### src/rtl/multicycle_controller_pkg.sv
// Shared encodings for the RV32I multi-cycle controller: states, opcodes,
// datapath select codes and branch funct3 values.
package rv_ctrl_pkg;

    typedef enum logic [3:0] {
        S_FETCH,
        S_DECODE,
        S_MEMADR,
        S_MEMREAD,
        S_MEMWB,
        S_MEMWRITE,
        S_EXECR,
        S_EXECI,
        S_ALUWB,
        S_BRANCH,
        S_JAL,
        S_JALRADR
    } state_e;

    localparam logic [6:0] OP_LW     = 7'b0000011;
    localparam logic [6:0] OP_SW     = 7'b0100011;
    localparam logic [6:0] OP_R      = 7'b0110011;
    localparam logic [6:0] OP_I      = 7'b0010011;
    localparam logic [6:0] OP_BRANCH = 7'b1100011;
    localparam logic [6:0] OP_JAL    = 7'b1101111;
    localparam logic [6:0] OP_JALR   = 7'b1100111;

    localparam logic [1:0] RES_ALUOUT    = 2'b00;
    localparam logic [1:0] RES_DATA      = 2'b01;
    localparam logic [1:0] RES_ALURESULT = 2'b10;

    localparam logic [1:0] SRCA_PC    = 2'b00;
    localparam logic [1:0] SRCA_OLDPC = 2'b01;
    localparam logic [1:0] SRCA_RS1   = 2'b10;

    localparam logic [1:0] SRCB_RS2  = 2'b00;
    localparam logic [1:0] SRCB_IMM  = 2'b01;
    localparam logic [1:0] SRCB_FOUR = 2'b10;

    localparam logic [1:0] ALUOP_ADD    = 2'b00;
    localparam logic [1:0] ALUOP_BRANCH = 2'b01;
    localparam logic [1:0] ALUOP_FUNCT  = 2'b10;

    localparam logic [1:0] IMM_I = 2'b00;
    localparam logic [1:0] IMM_S = 2'b01;
    localparam logic [1:0] IMM_B = 2'b10;
    localparam logic [1:0] IMM_J = 2'b11;

    localparam logic [2:0] F3_BEQ  = 3'b000;
    localparam logic [2:0] F3_BNE  = 3'b001;
    localparam logic [2:0] F3_BLT  = 3'b100;
    localparam logic [2:0] F3_BGE  = 3'b101;
    localparam logic [2:0] F3_BLTU = 3'b110;
    localparam logic [2:0] F3_BGEU = 3'b111;

    // R-type and unsupported opcodes have no immediate; they fall back to I.
    function automatic logic [1:0] imm_src_of(input logic [6:0] op);
        case (op)
            OP_SW:     return IMM_S;
            OP_BRANCH: return IMM_B;
            OP_JAL:    return IMM_J;
            default:   return IMM_I;
        endcase
    endfunction

endpackage

### src/rtl/multicycle_controller_if.sv
// Controller-to-datapath/memory bundle; master is the controller side.
interface multicycle_controller_if;

    logic [6:0] op;
    logic [2:0] funct3;
    logic       Zero;
    logic       Lt;
    logic       Ltu;
    logic       MemReady;
    logic       MemReq;
    logic       MemWrite;
    logic       AdrSrc;
    logic       IRWrite;
    logic       PCWrite;
    logic       RegWrite;
    logic [1:0] ResultSrc;
    logic [1:0] ALUSrcA;
    logic [1:0] ALUSrcB;
    logic [1:0] ALUOp;
    logic [1:0] ImmSrc;
    logic       Illegal;

    modport master (
        input  op, funct3, Zero, Lt, Ltu, MemReady,
        output MemReq, MemWrite, AdrSrc, IRWrite, PCWrite, RegWrite,
        output ResultSrc, ALUSrcA, ALUSrcB, ALUOp, ImmSrc, Illegal
    );

    modport slave (
        output op, funct3, Zero, Lt, Ltu, MemReady,
        input  MemReq, MemWrite, AdrSrc, IRWrite, PCWrite, RegWrite,
        input  ResultSrc, ALUSrcA, ALUSrcB, ALUOp, ImmSrc, Illegal
    );

endinterface

### src/rtl/multicycle_controller_branch_cond.sv
// Branch-taken evaluation from funct3 and the ALU compare flags.
module branch_cond
    import rv_ctrl_pkg::*;
(
    input  logic [2:0] funct3_i,
    input  logic       zero_i,
    input  logic       lt_i,
    input  logic       ltu_i,
    output logic       taken_o,
    output logic       bad_funct3_o
);

    always_comb begin
        taken_o      = 1'b0;
        bad_funct3_o = 1'b0;
        case (funct3_i)
            F3_BEQ:  taken_o = zero_i;
            F3_BNE:  taken_o = !zero_i;
            F3_BLT:  taken_o = lt_i;
            F3_BGE:  taken_o = !lt_i;
            F3_BLTU: taken_o = ltu_i;
            F3_BGEU: taken_o = !ltu_i;
            default: bad_funct3_o = 1'b1;
        endcase
    end

endmodule

### src/rtl/multicycle_controller.sv
// Sequencing FSM for the RV32I multi-cycle datapath with a req/ready
// handshake to the unified memory.
module multicycle_controller
    import rv_ctrl_pkg::*;
(
    input  logic                   clk,
    input  logic                   reset_n,
    multicycle_controller_if.master ctrl
);

    state_e     state_q, state_d;
    logic       memReq, memWrite, adrSrc, irWrite, pcWrite, regWrite, illegal;
    logic [1:0] resultSrc, srcA, srcB, aluOp;
    logic       taken, badFunct3;

    branch_cond u_branch_cond (
        .funct3_i     (ctrl.funct3),
        .zero_i       (ctrl.Zero),
        .lt_i         (ctrl.Lt),
        .ltu_i        (ctrl.Ltu),
        .taken_o      (taken),
        .bad_funct3_o (badFunct3)
    );

    always_ff @(posedge clk) begin
        if (!reset_n) state_q <= S_FETCH;
        else          state_q <= state_d;
    end

    always_comb begin
        state_d   = state_q;
        memReq    = 1'b0;
        memWrite  = 1'b0;
        adrSrc    = 1'b0;
        irWrite   = 1'b0;
        pcWrite   = 1'b0;
        regWrite  = 1'b0;
        illegal   = 1'b0;
        resultSrc = RES_ALUOUT;
        srcA      = SRCA_PC;
        srcB      = SRCB_RS2;
        aluOp     = ALUOP_ADD;
        case (state_q)
            S_FETCH: begin
                memReq    = 1'b1;
                srcB      = SRCB_FOUR;
                resultSrc = RES_ALURESULT;
                if (ctrl.MemReady) begin
                    irWrite = 1'b1;
                    pcWrite = 1'b1;
                    state_d = S_DECODE;
                end
            end
            S_DECODE: begin
                srcA = SRCA_OLDPC;
                srcB = SRCB_IMM;
                case (ctrl.op)
                    OP_LW, OP_SW: state_d = S_MEMADR;
                    OP_R:         state_d = S_EXECR;
                    OP_I:         state_d = S_EXECI;
                    OP_BRANCH:    state_d = S_BRANCH;
                    OP_JAL:       state_d = S_JAL;
                    OP_JALR:      state_d = S_JALRADR;
                    default: begin
                        illegal = 1'b1;
                        state_d = S_FETCH;
                    end
                endcase
            end
            S_MEMADR: begin
                srcA    = SRCA_RS1;
                srcB    = SRCB_IMM;
                state_d = (ctrl.op == OP_SW) ? S_MEMWRITE : S_MEMREAD;
            end
            S_MEMREAD: begin
                memReq = 1'b1;
                adrSrc = 1'b1;
                if (ctrl.MemReady) state_d = S_MEMWB;
            end
            S_MEMWB: begin
                resultSrc = RES_DATA;
                regWrite  = 1'b1;
                state_d   = S_FETCH;
            end
            S_MEMWRITE: begin
                memReq   = 1'b1;
                memWrite = 1'b1;
                adrSrc   = 1'b1;
                if (ctrl.MemReady) state_d = S_FETCH;
            end
            S_EXECR: begin
                srcA    = SRCA_RS1;
                srcB    = SRCB_RS2;
                aluOp   = ALUOP_FUNCT;
                state_d = S_ALUWB;
            end
            S_EXECI: begin
                srcA    = SRCA_RS1;
                srcB    = SRCB_IMM;
                aluOp   = ALUOP_FUNCT;
                state_d = S_ALUWB;
            end
            S_ALUWB: begin
                regWrite = 1'b1;
                state_d  = S_FETCH;
            end
            S_BRANCH: begin
                srcA    = SRCA_RS1;
                srcB    = SRCB_RS2;
                aluOp   = ALUOP_BRANCH;
                pcWrite = taken;
                illegal = badFunct3;
                state_d = S_FETCH;
            end
            S_JAL: begin
                // PC takes the target held in ALUOut while the ALU forms the link.
                srcA    = SRCA_OLDPC;
                srcB    = SRCB_FOUR;
                pcWrite = 1'b1;
                state_d = S_ALUWB;
            end
            S_JALRADR: begin
                srcA    = SRCA_RS1;
                srcB    = SRCB_IMM;
                state_d = S_JAL;
            end
            default: state_d = S_FETCH;
        endcase
    end

    // While held in reset, strobes are suppressed and selects show FETCH values.
    assign ctrl.MemReq    = reset_n & memReq;
    assign ctrl.MemWrite  = reset_n & memWrite;
    assign ctrl.AdrSrc    = reset_n & adrSrc;
    assign ctrl.IRWrite   = reset_n & irWrite;
    assign ctrl.PCWrite   = reset_n & pcWrite;
    assign ctrl.RegWrite  = reset_n & regWrite;
    assign ctrl.Illegal   = reset_n & illegal;
    assign ctrl.ResultSrc = reset_n ? resultSrc : RES_ALURESULT;
    assign ctrl.ALUSrcA   = reset_n ? srcA : SRCA_PC;
    assign ctrl.ALUSrcB   = reset_n ? srcB : SRCB_FOUR;
    assign ctrl.ALUOp     = reset_n ? aluOp : ALUOP_ADD;
    assign ctrl.ImmSrc    = imm_src_of(ctrl.op);

endmodule

### src/flat_wrapper.sv
// flat-port wrapper written by rule: the top's interface ports become plain ports
module multicycle_controller_flat import rv_ctrl_pkg::*;
  (clk, reset_n, ctrl_op, ctrl_funct3, ctrl_Zero, ctrl_Lt, ctrl_Ltu, ctrl_MemReady, ctrl_MemReq, ctrl_MemWrite, ctrl_AdrSrc, ctrl_IRWrite, ctrl_PCWrite, ctrl_RegWrite, ctrl_ResultSrc, ctrl_ALUSrcA, ctrl_ALUSrcB, ctrl_ALUOp, ctrl_ImmSrc, ctrl_Illegal);
  multicycle_controller_if ctrl_i ();
  input  logic clk;
  input  logic reset_n;
  input wire logic [$bits(ctrl_i.op)-1:0] ctrl_op;
  input wire logic [$bits(ctrl_i.funct3)-1:0] ctrl_funct3;
  input wire logic [$bits(ctrl_i.Zero)-1:0] ctrl_Zero;
  input wire logic [$bits(ctrl_i.Lt)-1:0] ctrl_Lt;
  input wire logic [$bits(ctrl_i.Ltu)-1:0] ctrl_Ltu;
  input wire logic [$bits(ctrl_i.MemReady)-1:0] ctrl_MemReady;
  output wire logic [$bits(ctrl_i.MemReq)-1:0] ctrl_MemReq;
  output wire logic [$bits(ctrl_i.MemWrite)-1:0] ctrl_MemWrite;
  output wire logic [$bits(ctrl_i.AdrSrc)-1:0] ctrl_AdrSrc;
  output wire logic [$bits(ctrl_i.IRWrite)-1:0] ctrl_IRWrite;
  output wire logic [$bits(ctrl_i.PCWrite)-1:0] ctrl_PCWrite;
  output wire logic [$bits(ctrl_i.RegWrite)-1:0] ctrl_RegWrite;
  output wire logic [$bits(ctrl_i.ResultSrc)-1:0] ctrl_ResultSrc;
  output wire logic [$bits(ctrl_i.ALUSrcA)-1:0] ctrl_ALUSrcA;
  output wire logic [$bits(ctrl_i.ALUSrcB)-1:0] ctrl_ALUSrcB;
  output wire logic [$bits(ctrl_i.ALUOp)-1:0] ctrl_ALUOp;
  output wire logic [$bits(ctrl_i.ImmSrc)-1:0] ctrl_ImmSrc;
  output wire logic [$bits(ctrl_i.Illegal)-1:0] ctrl_Illegal;
  assign ctrl_i.op = ctrl_op;
  assign ctrl_i.funct3 = ctrl_funct3;
  assign ctrl_i.Zero = ctrl_Zero;
  assign ctrl_i.Lt = ctrl_Lt;
  assign ctrl_i.Ltu = ctrl_Ltu;
  assign ctrl_i.MemReady = ctrl_MemReady;
  assign ctrl_MemReq = ctrl_i.MemReq;
  assign ctrl_MemWrite = ctrl_i.MemWrite;
  assign ctrl_AdrSrc = ctrl_i.AdrSrc;
  assign ctrl_IRWrite = ctrl_i.IRWrite;
  assign ctrl_PCWrite = ctrl_i.PCWrite;
  assign ctrl_RegWrite = ctrl_i.RegWrite;
  assign ctrl_ResultSrc = ctrl_i.ResultSrc;
  assign ctrl_ALUSrcA = ctrl_i.ALUSrcA;
  assign ctrl_ALUSrcB = ctrl_i.ALUSrcB;
  assign ctrl_ALUOp = ctrl_i.ALUOp;
  assign ctrl_ImmSrc = ctrl_i.ImmSrc;
  assign ctrl_Illegal = ctrl_i.Illegal;
  multicycle_controller u_core (.clk(clk), .reset_n(reset_n), .ctrl(ctrl_i));
endmodule
### config.mk
export PLATFORM = ihp-sg13g2
export DESIGN_NAME = multicycle_controller_flat
export DESIGN_NICKNAME = d
export VERILOG_FILES = /design/src/rtl/multicycle_controller_pkg.sv /design/src/rtl/multicycle_controller_if.sv /design/src/rtl/multicycle_controller_branch_cond.sv /design/src/rtl/multicycle_controller.sv /design/src/flat_wrapper.sv
export SDC_FILE = /design/constraint.sdc
export NUM_CORES = 1
export LEC_CHECK = 0
export BUFFER_PORTS_ARGS = -buffer_cell sg13g2_buf_4
export CAP_MARGIN = 15
export CORE_AREA = 18 18 81 84
export CTS_CLUSTER_SIZE = 6
export DETAILED_ROUTE_END_ITERATION = 7
export DIE_AREA = 0 0 99 102
export GPL_ROUTABILITY_DRIVEN = 0
export GPL_TIMING_DRIVEN = 1
export PLACE_DENSITY_LB_ADDON = 0.25
export SYNTH_ARGS = -nofsm -noshare
export SYNTH_HDL_FRONTEND = slang
export SYNTH_SLANG_ARGS = --single-unit
export TNS_END_PERCENT = 50
### constraint.sdc
create_clock -name clk -period 0.95 [get_ports clk]
set_input_delay 0.095 -clock clk [delete_from_list [all_inputs] [get_ports clk]]
set_output_delay 0.095 -clock clk [all_outputs]
set_load 0.1 [all_outputs]
==> flow_metrics.env, run 1 <==
export IMPL_max_slew_margin_pct=92.73
export IMPL_numClockSinks=4
export IMPL_r2r_cells=7
export IMPL_ys_ff_latch=4
export IMPL_fin_util_pct=57.83
export IMPL_firstDrtPassIters=4
export IMPL_grtUsageTotal_pct=5.340
export IMPL_die_area_sq_um=10100
export IMPL_tns_ps=-1375
export IMPL_total_power_mw=0.9052
export IMPL_ant_nets=0
export IMPL_nNetsFinal=198
export IMPL_cts_root_buf="buf_2"
export IMPL_drv_cap=0
export IMPL_post_place_cells=164
export IMPL_hold_end="u_core.state_q[0]$_SDFFE_PN0P_"
export IMPL_hold_path_startpoint="ctrl_MemReady"
export IMPL_synth_area_sq_um=1134
export IMPL_start_util_pct=28.28
export IMPL_vias=985
export IMPL_ioPinCount=33
export IMPL_violations="setup timing"
export IMPL_cts_max_path_buffers=2
export IMPL_rsz0062_at_grt="yes"
export IMPL_hold_depth=3
export IMPL_rr_endpoint="u_core.state_q[0]$_SDFFE_PN0P_"
export IMPL_regMostFlops="u_core.state_q"
export IMPL_report_final_slew_viol_count=0
export IMPL_wl_per_cell_um=21.67
export IMPL_syn_to_final_growth_pct=104.5
export IMPL_numCtsBuffers=3
export IMPL_drc=0
export IMPL_clk_pin_slew_worst_paths_ps=40
export IMPL_final_common_cell="buf_1"
export IMPL_stdcell_count=181
export IMPL_finish_instance_area_sq_um=2319
export IMPL_ys_warnings_count=1
export IMPL_postSynthCellCount=103
export IMPL_fin_worst_skew_ps=6.096
export IMPL_hold_viol_final=0
export IMPL_largest_reg_flops=4
export IMPL_diodes=0
export IMPL_synth_cell_type_count=30
export IMPL_dp_slack_ps=-64.53
export IMPL_grt_pass1_wl_um=6141
export IMPL_viasPerCell=5.442
export IMPL_grt_max_degree=9
export IMPL_layout_min_cycle_time_ps=1089
export IMPL_r2r_start="u_core.state_q[1]$_SDFFE_PN0P_"
export IMPL_drive_gt1_share_pct=49.17
export IMPL_clk_latency_ps=140
export IMPL_finalSetupViolations=18
export IMPL_core_area_sq_um=4010
export IMPL_r2r_slack_ps=-130
export IMPL_p_per_area_nw_per_um2=390.4
export IMPL_nWellTaps=0
export IMPL_dp_hpwl_um=2973
export IMPL_cts_htree_levels=1
export IMPL_layout_common_cells="buf_1, buf_8, buf_4"
export IMPL_top_regs="u_core.state_q x4"
export IMPL_fin_hold_ws_ps=201.2
export IMPL_antenna_found_initial=0
export IMPL_grt_pass1_vias=980
export IMPL_wl_um=3922
export IMPL_cp_required_ps=850
export IMPL_gr_total_overflow=0
export IMPL_min_path_type="primary input to flop"
export IMPL_syn_avg_cell_area_sq_um=11.01
export IMPL_endpoint_kind="output port"
export IMPL_crit_type="flop to output port"
export IMPL_p_leak_nw=127.3
export IMPL_die_h_um=102
export IMPL_core_rowCount=17
export IMPL_drt_iter0_drc=75
export IMPL_drv_fanout=0
export IMPL_synth_seq_area_share_pct=17.28
export IMPL_fillers=238
export IMPL_outcome="finished with violations"
export IMPL_crit_fanout=8
export IMPL_port_buffer_count=32
export IMPL_die_w_um=99
export IMPL_cp_start_kind="flop"
export IMPL_post_route_period_util_pct=114.6
export IMPL_fmax_mhz=918.1
export IMPL_cp_arrival_ps=990
export IMPL_setup_ws_ps=-139.2
export IMPL_place_area_sq_um=1921
export IMPL_cts_tree="done"
export IMPL_peakVddDrop_uv=4193
export IMPL_worst_pin_slew_ps=182.2
[how the worst max path moves through the flow]
stage	start	to	slack (ps)	cells after the start
4_1_cts	u_core.state_q[1]$_SDFFE_PN0P_	ctrl_MemReq	-70	5
6_report	u_core.state_q[1]$_SDFFE_PN0P_	ctrl_PCWrite	-140	7
3_5_place_dp	ctrl_funct3[1]	ctrl_PCWrite	-60	7
3_3_place_gp	ctrl_funct3[1]	ctrl_PCWrite	-50	7
5_1_grt	u_core.state_q[1]$_SDFFE_PN0P_	ctrl_ALUSrcB[0]	-210	7
2_1_floorplan	u_core.state_q[2]$_SDFFE_PN0P_	ctrl_RegWrite	-230	3
[area by class of cell]
| class | count | area [sq um] | share of cell area, % |
|---|---|---|---|
| clock buffers | 4 | 34.47 | 1.487 |
| inverters | 8 | 50.80 | 2.191 |
| multi-input cells | 83 | 970.7 | 41.86 |
| flip-flops and latches | 4 | 203.2 | 8.764 |
| tie cells | 4 | 29.03 | 1.252 |
| repair buffers | 78 | 1031 | 44.44 |
[per-layer routing]
| layer | track usage [%] | share of wire (%) | wire (um) |
|---|---|---|---|
| Metal2 | 15.19 | 62 | 2413 |
| Metal3 | 7.023 | 37 | 1435 |
| Metal4 | 0 | 1.9 | 73 |
| Metal5 | 0 | 0 | 0 |
[cell families after synthesis]
group	after synthesis	share of synthesized area (%)
buf+inv	15	9.920
mux	1	1.600
other cells	1	0.6400
flops	4	17.28
xor+xnor	4	5.120
simple gates	56	45.44
compound gates	22	20.00
[power breakdown]
group	switching [mW]	total, mW	internal, mW
logic	0.298	0.522	0.224
registers	0.0104	0.254	0.244
clock network	0.0552	0.129	0.0737
total	0.364	0.905	0.542
[Yosys cell counts (all sizes together)]
| cell type | count | area (sq um) |
|---|---|---|
| a21o | 4 | 50.80 |
| a21oi | 9 | 87.09 |
| a221oi | 1 | 14.52 |
| a22oi | 1 | 10.85 |
| and2 | 1 | 9.072 |
| and3 | 2 | 25.40 |
| and4 | 1 | 14.52 |
| buf | 7 | 68.95 |
| dfrbpq | 4 | 196.0 |
| inv | 8 | 43.55 |
| mux2 | 1 | 18.14 |
| nand2 | 8 | 61.69 |
| nand2b | 2 | 18.14 |
| nand3 | 3 | 27.22 |
| nand3b | 1 | 12.70 |
| nand4 | 1 | 10.89 |
| nor2 | 13 | 94.35 |
| nor2b | 2 | 18.14 |
| nor3 | 16 | 159.7 |
| nor4 | 5 | 54.43 |
| o21ai | 7 | 63.50 |
| or2 | 1 | 9.072 |
| tiehi | 1 | 7.258 |
| xnor2 | 2 | 29.03 |
| xor2 | 2 | 29.03 |
[critical path, cell delays in order, from the launching register on]
cell and delay (ps):
dfrbpq_2 200, buf_1 90, buf_8 90, nor2_2 40, and2_1 80, o21ai_1 130
a21oi_2 100, buf_8 120
[timing repair]
item                       CTS  global route
hold buffers                 0             0
pin swaps                    8            11
setup buffers                6             7
gates cloned                 0             0
setup endpoints to repair   18            20
gates resized for setup     32            14
(Power assumes the default switching activity.)
==> run 2, diff against run 1 <==
PLACE_DENSITY_LB_ADDON = default   (was 0.25)
SLEW_MARGIN = 30   (was default)
clock period = 0.9 ns   (was 0.95 ns; I/O delays follow)
==> run 2 against run 1 <==
The flow still finishes with violations (setup timing). First-iteration DRC count up 13%. Die area unchanged. Clock skew down 4.6 ps. Critical path depth decreased by 2. Non-clock buffer count increased by 15. Final cell count up 8.3%. Critical path type unchanged.
==> flow_metrics.env, run 2 (synthesized netlist as in run 1, its figures left out) <==
export IMPL_hold_viol_final=0
export IMPL_ant_nets=0
export IMPL_viasPerCell=5.296
export IMPL_drv_fanout=0
export IMPL_r2r_start="u_core.state_q[2]$_SDFFE_PN0P_"
export IMPL_report_final_slew_viol_count=0
export IMPL_final_common_cell="buf_1"
export IMPL_post_place_cells=176
export IMPL_grt_pass1_vias=1021
export IMPL_grt_pass1_wl_um=6343
export IMPL_finish_instance_area_sq_um=2582
export IMPL_vias=1038
export IMPL_post_route_period_util_pct=121.1
export IMPL_gr_total_overflow=0
export IMPL_worst_pin_slew_ps=194.2
export IMPL_finalSetupViolations=19
export IMPL_metal3_usage_pct=8.287
export IMPL_grt_max_degree=9
export IMPL_use_metal4_pct=0
export IMPL_cts_max_path_buffers=2
export IMPL_outcome="finished with violations"
export IMPL_p_per_area_nw_per_um2=374.7
export IMPL_port_buffer_count=32
export IMPL_stdcell_count=196
export IMPL_diodes=0
export IMPL_core_rowCount=17
export IMPL_max_slew_margin_pct=92.26
export IMPL_violations="setup timing"
export IMPL_top_regs="u_core.state_q x4"
export IMPL_hold_path_startpoint="reset_n"
export IMPL_die_w_um=99
export IMPL_peakVddDrop_uv=2603
export IMPL_wl_per_cell_um=22.07
export IMPL_regMostFlops="u_core.state_q"
export IMPL_dp_slack_ps=-109.1
export IMPL_metal2_usage_pct=14.81
export IMPL_clk_latency_ps=140
export IMPL_drt_iter0_drc=85
export IMPL_firstDrtPassIters=4
export IMPL_ctsHoldBuffers=0
export IMPL_drv_cap=0
export IMPL_drive_gt1_share_pct=47.96
export IMPL_fmax_mhz=917.7
export IMPL_p_leak_nw=119.2
export IMPL_crit_type="flop to output port"
export IMPL_nNetsFinal=213
export IMPL_grt_busiest_layer="Metal2"
export IMPL_die_area_sq_um=10100
export IMPL_cts_htree_levels=1
export IMPL_antenna_found_initial=0
export IMPL_cpMostUsedCell="buf_1"
export IMPL_drc=0
export IMPL_syn_to_final_growth_pct=127.7
export IMPL_grtUsageTotal_pct=5.611
export IMPL_place_area_sq_um=1992
export IMPL_cts_tree="done"
export IMPL_min_path_type="primary input to flop"
export IMPL_nWellTaps=0
export IMPL_endpoint_kind="output port"
export IMPL_layout_common_cells="buf_1, buf_8, buf_4"
export IMPL_start_util_pct=28.28
export IMPL_cp_arrival_ps=1000
export IMPL_cp_slowest_cell="and4_2"
export IMPL_ioPinCount=33
export IMPL_crit_chain="xor2_1 > buf_1 > buf_1 > and4_2 > buf_16"
export IMPL_max_stage_delay_ps=210
export IMPL_fin_hold_ws_ps=174.6
export IMPL_die_h_um=102
export IMPL_numClockSinks=4
export IMPL_cp_required_ps=810
export IMPL_startpoint="u_core.state_q[2]$_SDFFE_PN0P_"
export IMPL_cts_root_buf="buf_2"
export IMPL_numCtsBuffers=3
export IMPL_fin_worst_skew_ps=1.534
export IMPL_clk_pin_slew_worst_paths_ps=30
export IMPL_rsz0062_at_grt="yes"
export IMPL_layout_min_cycle_time_ps=1090
export IMPL_wl_um=4325
export IMPL_crit_fanout=3
export IMPL_largest_reg_flops=4
export IMPL_core_area_sq_um=4010
export IMPL_dp_hpwl_um=3116
export IMPL_cp_start_kind="flop"
export IMPL_tns_ps=-2135
export IMPL_setup_ws_ps=-189.7
run 2: final timing paths:
path	end	slack (ps)	cells after the start
setup reg to reg	u_core.state_q[0]$_SDFFE_PN0P_	-150	6
hold reg to reg	u_core.state_q[2]$_SDFFE_PN0P_	460	3
setup / recovery	ctrl_AdrSrc	-190	5
hold / removal	u_core.state_q[1]$_SDFFE_PN0P_	170	3
run 2: through the flow:
stage,utilization (%),power [mW]
after global routing,64.39,1.021
after detailed placement,49.68,0.7223
final,64.39,0.9675
after global placement,49.68,0.7155
after CTS,59.59,0.9438
after floorplan,-,0.5650
run 2: routing by layer:
metal	routed length, um	share of wire, %
Metal2	2513	58
Metal4	107	2.5
Metal3	1704	39
Metal5	0	0
run 2: final cells by class:
cell class,instances,area (sq um)
Timing Repair Buffer,93,1285
Sequential cell,4,203.2
Clock buffer,4,34.47
Multi-Input combinational cell,83,981.6
Tie cell,4,29.03
Fill cell,208,1428
Inverter,8,48.99
run 2: critical path: cells and delay by family, from the launching register on:
family	cells	cell delay, ps
buf+inv	3	290
simple gates	1	210
flops	1	200
xor+xnor	1	150
run 2: timing repair:
| action | 4_1_cts | 5_1_grt |
|---|---|---|
| endpoints found under the setup margin | 20 | 20 |
| pin swaps | 14 | 14 |
| resized for setup | 45 | 13 |
| setup buffers | 7 | 10 |
run 2: report_power, final:
part / internal [mW] / switching [mW]
sequential: 0.257 / 0.0103
combinational: 0.249 / 0.322
clock: 0.0776 / 0.0512
